`src/rtl/top_level_design.sv`:
```
// Sequential 8x8 unsigned multiplier: one 4x4 multiplier, shifter and 16-bit accumulator, four compute cycles.
// Optional seven-segment progress decoder enabled by defining SEVEN_SEG_EN; otherwise seg_a..seg_g are tied low.
module top_level_design (
  input  logic        clk,
  input  logic        reset_a,
  input  logic [7:0]  dataa,
  input  logic [7:0]  datab,
  input  logic        start,
  output logic        done_flag,
  output logic [15:0] product8x8_out,
  output logic        seg_a,
  output logic        seg_b,
  output logic        seg_c,
  output logic        seg_d,
  output logic        seg_e,
  output logic        seg_f,
  output logic        seg_g
);

  typedef enum logic [2:0] {
    IDLE = 3'd0,
    LSB  = 3'd1,
    MID1 = 3'd2,
    MID2 = 3'd3,
    MSB  = 3'd4,
    DONE = 3'd5,
    ERR  = 3'd6
  } state_e;

  state_e      state_q, state_d;
  logic [7:0]  a_q, a_d;
  logic [7:0]  b_q, b_d;
  logic [15:0] acc_q, acc_d;

  logic [3:0]  mul_a, mul_b;
  logic [7:0]  pp;
  logic [3:0]  shamt;
  logic [15:0] pp_shift;
  logic [15:0] acc_sum;
  logic [6:0]  seg;

  // Nibble and shift selection for the partial product of the current step
  always_comb begin
    mul_a = a_q[3:0];
    mul_b = b_q[3:0];
    shamt = 4'd0;
    case (state_q)
      MID1: begin
        mul_b = b_q[7:4];
        shamt = 4'd4;
      end
      MID2: begin
        mul_a = a_q[7:4];
        shamt = 4'd4;
      end
      MSB: begin
        mul_a = a_q[7:4];
        mul_b = b_q[7:4];
        shamt = 4'd8;
      end
      default: ;
    endcase
  end

  assign pp       = {4'b0000, mul_a} * {4'b0000, mul_b};
  assign pp_shift = {8'h00, pp} << shamt;
  assign acc_sum  = acc_q + pp_shift;

  always_comb begin
    state_d = state_q;
    a_d     = a_q;
    b_d     = b_q;
    acc_d   = acc_q;
    case (state_q)
      IDLE, DONE, ERR: begin
        if (start) begin
          a_d     = dataa;
          b_d     = datab;
          acc_d   = '0;
          state_d = LSB;
        end else if (state_q == DONE) begin
          state_d = IDLE;
        end
      end
      LSB, MID1, MID2, MSB: begin
        if (start) begin
          state_d = ERR;
        end else begin
          acc_d = acc_sum;
          case (state_q)
            LSB:     state_d = MID1;
            MID1:    state_d = MID2;
            MID2:    state_d = MSB;
            default: state_d = DONE;
          endcase
        end
      end
      default: state_d = IDLE;
    endcase
  end

  always_ff @(posedge clk) begin
    if (reset_a) begin
      state_q <= IDLE;
      a_q     <= '0;
      b_q     <= '0;
      acc_q   <= '0;
    end else begin
      state_q <= state_d;
      a_q     <= a_d;
      b_q     <= b_d;
      acc_q   <= acc_d;
    end
  end

  assign done_flag      = (state_q == DONE);
  assign product8x8_out = acc_q;

`ifdef SEVEN_SEG_EN
  always_comb begin
    seg = 7'b0000000;
    case (state_q)
      IDLE:    seg = 7'b1111110;
      LSB:     seg = 7'b0110000;
      MID1:    seg = 7'b1101101;
      MID2:    seg = 7'b1111001;
      MSB:     seg = 7'b0110011;
      DONE:    seg = 7'b0111101;
      ERR:     seg = 7'b1001111;
      default: seg = 7'b0000000;
    endcase
  end
`else
  assign seg = '0;
`endif

  assign {seg_a, seg_b, seg_c, seg_d, seg_e, seg_f, seg_g} = seg;

endmodule

```
`config.mk`:
```
export PLATFORM = ihp-sg13g2
export DESIGN_NAME = top_level_design
export DESIGN_NICKNAME = d
export VERILOG_FILES = /design/src/rtl/top_level_design.sv
export SDC_FILE = /design/constraint.sdc
export NUM_CORES = 1
export LEC_CHECK = 0
export ABC_AREA = 1
export BUFFER_PORTS_ARGS = -buffer_cell sg13g2_buf_2
export CAP_MARGIN = 20
export CORE_UTILIZATION = 54
export DETAILED_ROUTE_END_ITERATION = 10
export GPL_TIMING_DRIVEN = 0
export PLACE_DENSITY = 0.79
export SLEW_MARGIN = 5
export SYNTH_ARGS = -nofsm -noshare
export SYNTH_HDL_FRONTEND = slang
export SYNTH_SLANG_ARGS = --single-unit
```
`constraint.sdc`:
```
create_clock -name clk -period 2.9 [get_ports clk]
set_input_delay 0.29 -clock clk [delete_from_list [all_inputs] [get_ports clk]]
set_output_delay 0.29 -clock clk [all_outputs]
set_load 0.05 [all_outputs]
```
`ihp-sg13g2_excerpts/config.mk`:
```
# Some lines of ihp-sg13g2/config.mk
# A value set with ?= is a default, which the design's own settings replace.
export DONT_USE_CELLS += \
sg13g2_lgcp_1 \
sg13g2_sighold \
sg13g2_slgcp_1 \
sg13g2_dfrbp_2
export IO_PLACER_V ?= Metal2
export IO_PLACER_H ?= Metal3
export MIN_ROUTING_LAYER    ?= Metal2
export MAX_ROUTING_LAYER    ?= Metal5
```
`ihp-sg13g2_excerpts/tech.lef`:
```
# Some lines of ihp-sg13g2/lef/sg13g2_tech.lef
LAYER Metal1
  TYPE ROUTING ;
  DIRECTION HORIZONTAL ;
  PITCH 0.42 ;
  WIDTH 0.16 ;
END Metal1
LAYER Metal2
  TYPE ROUTING ;
  DIRECTION VERTICAL ;
  PITCH 0.48 ;
  WIDTH 0.20 ;
END Metal2
LAYER Metal3
  TYPE ROUTING ;
  DIRECTION HORIZONTAL ;
  PITCH 0.42 ;
  WIDTH 0.20 ;
END Metal3
LAYER Metal4
  TYPE ROUTING ;
  DIRECTION VERTICAL ;
  PITCH 0.48 ;
  WIDTH 0.20 ;
END Metal4
LAYER Metal5
  TYPE ROUTING ;
  DIRECTION HORIZONTAL ;
  PITCH 0.42 ;
  WIDTH 0.20 ;
END Metal5
# Some lines of ihp-sg13g2/lef/sg13g2_stdcell.lef
SITE CoreSite
  CLASS CORE ;
  SIZE 0.48 BY 3.78 ;
END CoreSite
```
`ihp-sg13g2_excerpts/setRC.tcl`:
```
# Some lines of ihp-sg13g2/setRC.tcl
# Resistance in kohm and capacitance in pF, per um of wire. Final timing uses extracted values instead.
set_layer_rc -layer Metal2 -resistance 2.53519E-03 -capacitance 1.69121E-04
set_layer_rc -layer Metal3 -resistance 1.54329E-03 -capacitance 1.82832E-04
set_layer_rc -layer Metal4 -resistance 6.31424E-04 -capacitance 1.66454E-04
set_layer_rc -layer Metal5 -resistance 6.84051E-04 -capacitance 8.57431E-05
set_wire_rc -signal -resistance 2.07259E-03 -capacitance 1.73072E-04
set_wire_rc -clock -resistance 2.48603E-03 -capacitance 1.44812E-04
```
`ihp-sg13g2_excerpts/cells.lib`:
```
/* Excerpt of the cell library that the flow read, with its values unchanged. Cells: for some kinds
   of gate, the type with the most instances after synthesis. Some cells of the worst setup path
   after layout are included. Some of that path's arcs have their delay table, with only the index
   points near the path's slews and loads. Everything else is left out. */
/* ihp-sg13g2/lib/sg13g2_stdcell_typ_1p20V_25C.lib */
library (sg13g2_stdcell_typ_1p20V_25C) {
  delay_model : table_lookup;
  capacitive_load_unit (1,pf);
  leakage_power_unit : "1pW";
  time_unit : "1ns";
  voltage_unit : "1V";
  nom_temperature : 25;
  nom_voltage : 1.2;
  operating_conditions (sg13g2_stdcell_typ_1p20V_25C) {
    process : 1;
    temperature : 25;
    voltage : 1.2;
  }
  lu_table_template (TIMING_DELAY_7x7ds1) {
    variable_1 : input_net_transition;
    variable_2 : total_output_net_capacitance;
  }
  cell (sg13g2_a21oi_1) {
    area : 9.072;
    cell_leakage_power : 114.477;
    pin (Y) {
      direction : "output";
      function : "!((A1*A2)+B1)";
      timing () {
        related_pin : "A1";
        timing_sense : negative_unate;
        timing_type : combinational;
        cell_fall (TIMING_DELAY_7x7ds1) {
          index_1 ("0.0186, 0.0966, 0.174");
          index_2 ("0.001, 0.0234");
          values ( \
            "0.0394872, 0.134277", \
            "0.0686326, 0.176287", \
            "0.0868663, 0.213236" \
          );
        }
      }
    }
    pin (A1) {
      direction : "input";
      capacitance : 0.00301392;
    }
    pin (A2) {
      direction : "input";
      capacitance : 0.00304949;
    }
    pin (B1) {
      direction : "input";
      capacitance : 0.00287829;
    }
  }
  cell (sg13g2_buf_1) {
    area : 7.2576;
    pin (X) {
      direction : "output";
      function : "A";
      timing () {
        related_pin : "A";
        timing_sense : positive_unate;
        timing_type : combinational;
        cell_rise (TIMING_DELAY_7x7ds1) {
          index_1 ("0.0186, 0.0966, 0.174");
          index_2 ("0.001, 0.0234");
          values ( \
            "0.0497009, 0.115315", \
            "0.0829743, 0.149228", \
            "0.103788, 0.170779" \
          );
        }
      }
    }
    pin (A) {
      direction : "input";
      capacitance : 0.00226339;
    }
  }
  cell (sg13g2_dfrbpq_2) {
    area : 50.8032;
    pin (Q) {
      direction : "output";
      function : "IQ";
      timing () {
        related_pin : "CLK";
        timing_sense : non_unate;
        timing_type : rising_edge;
        cell_fall (TIMING_DELAY_7x7ds1) {
          index_1 ("0.0186, 0.0966");
          index_2 ("0.001, 0.0468, 0.078");
          values ( \
            "0.166796, 0.229169, 0.264228", \
            "0.204373, 0.266674, 0.301771" \
          );
        }
      }
    }
    pin (CLK) {
      direction : "input";
      capacitance : 0.00277906;
    }
    pin (D) {
      direction : "input";
      capacitance : 0.00142328;
    }
    pin (RESET_B) {
      direction : "input";
      capacitance : 0.00513072;
    }
    ff (IQ,IQN) {
      clear : "RESET_B'";
      clocked_on : "CLK";
      next_state : "D";
    }
  }
  cell (sg13g2_inv_1) {
    area : 5.4432;
    cell_leakage_power : 63.0032;
    pin (Y) {
      direction : "output";
      function : "!(A)";
    }
    pin (A) {
      direction : "input";
      capacitance : 0.00286745;
    }
  }
  cell (sg13g2_nand2_1) {
    area : 7.2576;
    cell_leakage_power : 81.2456;
    pin (Y) {
      direction : "output";
      function : "!(A*B)";
    }
    pin (A) {
      direction : "input";
      capacitance : 0.00288593;
    }
    pin (B) {
      direction : "input";
      capacitance : 0.00297812;
    }
  }
  cell (sg13g2_nand3_1) {
    area : 9.072;
    pin (Y) {
      direction : "output";
      function : "!(A*B*C)";
      timing () {
        related_pin : "B";
        timing_sense : negative_unate;
        timing_type : combinational;
        cell_rise (TIMING_DELAY_7x7ds1) {
          index_1 ("0.0966, 0.174");
          index_2 ("0.001, 0.0234");
          values ( \
            "0.057047, 0.136423", \
            "0.0721303, 0.171405" \
          );
        }
      }
    }
    pin (A) {
      direction : "input";
      capacitance : 0.00287977;
    }
    pin (B) {
      direction : "input";
      capacitance : 0.00300949;
    }
    pin (C) {
      direction : "input";
      capacitance : 0.00297917;
    }
  }
  cell (sg13g2_nor2b_1) {
    area : 9.072;
    pin (Y) {
      direction : "output";
      function : "!(A+!B_N)";
      timing () {
        related_pin : "A";
        timing_sense : negative_unate;
        timing_type : combinational;
        cell_fall (TIMING_DELAY_7x7ds1) {
          index_1 ("0.0186, 0.0966");
          index_2 ("0.001, 0.0234");
          values ( \
            "0.0218649, 0.0737125", \
            "0.0430792, 0.119788" \
          );
        }
      }
    }
    pin (A) {
      direction : "input";
      capacitance : 0.00292348;
    }
    pin (B_N) {
      direction : "input";
      capacitance : 0.00226593;
    }
  }
}
```
# Cells and area after synthesis, for the excerpt's cell types
[synth_cells_by_type]
columns = ["cell", "count", "total_area_um2"]
rows = [
  ["nand2_1", 86, 624.2],
  ["inv_1", 57, 310.3],
  ["a21oi_1", 46, 417.3],
  ["nand3_1", 46, 417.3],
  ["buf_1", 16, 116.1],
  ["nor2b_1", 8, 72.6],
  ["other types (23)", 193, 3333.0],
  ["total", 452, 5290.7],
]

# Cell delays on the worst setup path of the routed design
# Loads are pin plus wire capacitance. Wire resistance can move a delay away from a plain table lookup.
[layout_launch]
path_kind = "register to register"
launch_clk_at_ns = 0.2267
[layout_path_arcs]
columns = ["cell", "arc", "edges", "wire_delay_in_ns", "in_slew_ns", "output_load_pF", "cell_delay_ns"]
rows = [
  ["dfrbpq_2", "CLK to Q", "rise to fall", 0.0000, 0.0396, 0.0105, 0.1899],
  ["buf_8", "A to X", "fall to fall", 0.0001, 0.0298, 0.0248, 0.0767],
  ["nor2_2", "B to Y", "fall to rise", 0.0004, 0.0247, 0.0102, 0.0609],
  ["nand2_2", "A to Y", "rise to fall", 0.0001, 0.0596, 0.0187, 0.0816],
  ["buf_8", "A to X", "fall to fall", 0.0002, 0.0709, 0.0221, 0.0954],
  ["nand2_2", "A to Y", "fall to rise", 0.0002, 0.0252, 0.0300, 0.0652],
  ["buf_1", "A to X", "rise to rise", 0.0002, 0.0790, 0.0091, 0.0993],
  ["buf_1", "A to X", "rise to rise", 0.0000, 0.0470, 0.0047, 0.0727],
  ["nand2_1", "A to Y", "rise to fall", 0.0000, 0.0296, 0.0054, 0.0522],
  ["nand2_1", "A to Y", "fall to rise", 0.0000, 0.0432, 0.0034, 0.0369],
  ["nand2_1", "A to Y", "rise to fall", 0.0000, 0.0350, 0.0066, 0.0592],
  ["nand2_1", "B to Y", "fall to rise", 0.0000, 0.0522, 0.0086, 0.0619],
  ["(+15 left out)", "n/a", "n/a", "n/a", "n/a", "n/a", "n/a"],
  ["nand2_2", "A to Y", "fall to rise", 0.0001, 0.0662, 0.0110, 0.0493],
  ["nand2_2", "A to Y", "rise to fall", 0.0001, 0.0452, 0.0110, 0.0585],
  ["nand2_2", "A to Y", "fall to rise", 0.0001, 0.0475, 0.0093, 0.0410],
  ["nand3_1", "A to Y", "rise to fall", 0.0001, 0.0445, 0.0145, 0.1370],
  ["nand3_1", "B to Y", "fall to rise", 0.0001, 0.1428, 0.0089, 0.0983],
  ["nand3_1", "B to Y", "rise to fall", 0.0001, 0.0727, 0.0099, 0.1272],
  ["nand2_1", "B to Y", "fall to rise", 0.0001, 0.1049, 0.0076, 0.0781],
  ["nand2_2", "A to Y", "rise to fall", 0.0001, 0.0575, 0.0094, 0.0585],
  ["nor2_2", "B to Y", "fall to rise", 0.0000, 0.0451, 0.0039, 0.0475],
  ["nor2b_1", "A to Y", "rise to fall", 0.0000, 0.0391, 0.0040, 0.0354],
  ["nand2_1", "A to Y", "fall to rise", 0.0000, 0.0298, 0.0038, 0.0341],
  ["a21oi_1", "A1 to Y", "rise to fall", 0.0000, 0.0317, 0.0024, 0.0505],
]
[layout_capture]
t_arrival_ns = 3.4401
required_ns = 3.0059
slack_ns = -0.4343

==> summary.md <==
| Metric | Value |
|---|---|
| I/O pin cnt | 43 |
| Row cnt | 25 |
| Clock sink total | 35 |
| Largest area contributor in the netlist | dfrbpq_1 |
| Signal arrival time at the worst endpoint | 3.44 ns |
| Initial antenna violation count | 0 |
| Finish-stage setup viols | 8 |
| Worst endpoint required time | 3.01 ns |
| Worst ir drop on vdd | 9820 uV |
| Maximum count of clock buffers along a single path | 2 |
| Count of different cell masters after synthesis | 29 |
| H-tree depth reported by CTS | 3 |
| Critical R2R Launch | state_q[1] |
| Number of global-route vias before repair | 3,165 |
| Antenna fix cells | 0 |
| CTS Buf Count | 9 |
| Crit path max-delay family | simple AND/OR/NAND/NOR gates |
| Violation count after the first detailed-route iteration | 227 |
| Share of final-layout standard cells stronger than drive strength 1 | 19.8% |
| Clk pwr share | 9.2% |
| RR Endpoint | product8x8_out[14] |
| Switching power total | 1.13 mW |
| Worst setup slack after layout | -0.434 ns |
| Crit-path slowest cell | dfrbpq_2 |
| GRT Overall Usage | 9.21% |
| Capture point of the critical path | product8x8_out[14] |
| Cells after Synth | 452 |
| Number of non-filler instances in the completed layout | 617 |
| Grt ovf | 0 |
| Leading post-synthesis cells by instance count | nand2_1 (86), inv_1 (57), a21oi_1 (46), nand3_1 (46) |
| Hold path startpoint | datab[0] |
| Upper clock frequency limit | 0.300 GHz |
| First-pass iteration count of the detailed router | 4 |
| Cell Pwr Density | 395 nW/um^2 |
| Total power | 2.67 mW |
| Global-route wire length before repair | 18,600 um |
| Post-route DRC | 0 |
| Final Wtd Congestion | 0.473 |
| Maximum number of pins on one net before global-route repair | 9 |
| Hold slack final | 0.220 ns |
| Drt via density | 5.47 |
| CP Launch Point | state_q[1] |
| Half-perimeter wire length after detailed placement | 8550 um |
| Number of I/O port buffers | 35 |
| Layout Cell Area excl Fill | 6760 sq um |
| Buffer cell driving the clock tree root | buf_4 |
| Static power due to leakage | 194 nW |
| Mean instance size in the synthesized netlist | 11.7 sq um |
| Tap cell count | 0 |
| Number of buffers inserted by hold repair at cts | 0 |
| Relative slew slack | 90.8% |
| Flip-flop cell with the highest count after synthesis | dfrbpq_1 |
| Largest cells by area after synthesis | dfrbpq_1 (32%), nand2_1 (12%), a21oi_1 (7.9%) |
| Die X-Extent | 134 um |
| Depth of the worst register-to-register path | 38 |
| Die Span Y | 134 um |
| Die footprint | 18,000 sq um |
| Max Transition Viols Final | 0 |
| Max Fanout on Critical Path | 7 |
| Sequential-to-total area share from yosys stat | 32.4% |
| Setup clock skew after layout | 0.00751 ns |
| Area Growth Syn to Fin | 27.7% |
| Final worst-path cycle share | 115% |
| Pre-CTS setup slack | -0.674 ns |
| Cell area after synthesis | 5290 sq um |
| Reg-to-reg setup timing slack | -0.43 ns |
| Type of the tightest min-delay check | in -> reg |
| Detail Route Antenna Nets | 0 |
| FILL cells | 468 |
| Violations in the final reports | negative setup slack |
| Placed Cells | 539 |
| Final routed wirelength across all metal layers | 11,700 um |
| Synth Register Bits | 35 |
| Kind of start point of the critical path | flop |
| Critical Path Sink Type | flop |
| Net count reported at finish | 633 |
| Final standard cell utilization of the core | 72.6% |
| Hold violation count in the final report | 0 |
| Power share of the combinational group | 58.3% |
| Delay of the slowest critical-path stage | 0.19 ns |
| Worst Path Class, Setup | reg -> reg |
| Clock latency on the worst-skew pair | 0.23 ns |
| Clock transition at path regs | 0.04 ns |
| Switching share of total power | 42.1% |
| DP Area | 5990 sq um |
| CP Buf/Inv Count | 4 |
| CTS tree | built |
| Yosys warns | 1 |
| Yosys top cell area share | 32.4% |
| CP Depth | 38 |
| Total vias in the final route | 3,376 |
| Drt wl/cell | 18.9 um |
| Count leader, synth | nand2_1 |
| Register share of total power | 32.5% |
| Result of the run | finished with violations |
| Core ar. | 9300 sq um |
| Dominant cell type by count on the critical path | nand2_2 |
| Worst Tran Pin Value | 0.230 ns |
| Int Pwr | 1.55 mW |
| Number of max-fanout violations in the final report | 0 |
| Max_cap viols | 0 |
| Starting density of the core | 56.9% |
| RSZ-0062 raised after global routing | yes |
| Total Negative Setup Slacks | -2.22 ns |
| Shortest clock period the worst path allows after layout | 3.33 ns |
-- power groups by stage --
| stage | sequential, mW | combinational (mW) | clock (mW) |
|---|---|---|---|
| final | 0.869 | 1.56 | 0.245 |
| after global routing | 0.877 | 1.71 | 0.273 |
| after CTS | 0.865 | 1.44 | 0.251 |
| after detailed placement | 0.874 | 1.25 | 0 |
| after global placement | 0.870 | 1.17 | 0 |
| after floorplan | 0.905 | 0.924 | 0 |
-- tightest hold or removal path, stage by stage --
cell and delay [ns]:
buf_2 0.06, inv_1 0.03, a21oi_1 0.05
-- flip-flops by register name (all words and copies together), names as in the netlist --
register,count
a_q,8
b_q,8
product8x8_out,16
state_q,3
-- logic make-up after synthesis --
| kind of cell | count (synthesis) | synth area share [%] |
|---|---|---|
| simple gates | 219 | 34.6 |
| flops | 35 | 32.4 |
| other cells | 2 | 0.274 |
| xor+xnor | 18 | 4.94 |
| compound gates | 93 | 16.8 |
| buf+inv | 85 | 10.9 |
-- routing by layer --
metal | wire, um | track usage [%] | vias up | part of all wire [%]
Metal1 | - | - | 1757 | -
Metal2 | 6060 | 24.0 | 1475 | 52
Metal3 | 4940 | 14.0 | 140 | 42
Metal4 | 685 | 0.105 | 4 | 5.9
Metal5 | 6 | 0 | - | 0.051
-- layout by cell type (no fill, tap or decap), drive strengths merged, types with 11 or more instances in the layout --
cell	synthesis	routed
nor2	39	39
dfrbpq	35	35
tiehi	1	35
xnor2	11	11
nand2	101	101
o21ai	35	35
nand3	46	46
a21oi	50	50
buf	22	142
inv	63	68
-- how the worst min path moves through the flow --
stage / end / slack (ns) / depth (start not counted)
CTS: b_q[0] / 0.21 / 3
global route: b_q[1] / 0.20 / 3
detailed placement: b_q[5] / 0.29 / 2
floorplan: a_q[6] / 0.27 / 2
global placement: b_q[4] / 0.28 / 2
finish: b_q[0] / 0.22 / 3
-- repair_timing --
item | in CTS | in global routing
gates resized for setup | 17 | 21
pin swaps | 26 | 32
setup buffers | 61 | 22
endpoints found under the setup margin | 9 | 10
-- cell type report --
type	instances	area, sq um	area share [%]
Clock buffer	9	131	1.93
Sequential cell	35	1720	25.4
Inverter	63	363	5.37
Buffer	20	187	2.77
Multi-Input combinational cell	330	3080	45.6
Timing Repair Buffer	113	943	14.0
Tie cell	42	305	4.51
Clock inverter	5	27.2	0.403
No activity file was read; power rests on OpenSTA's default activity.
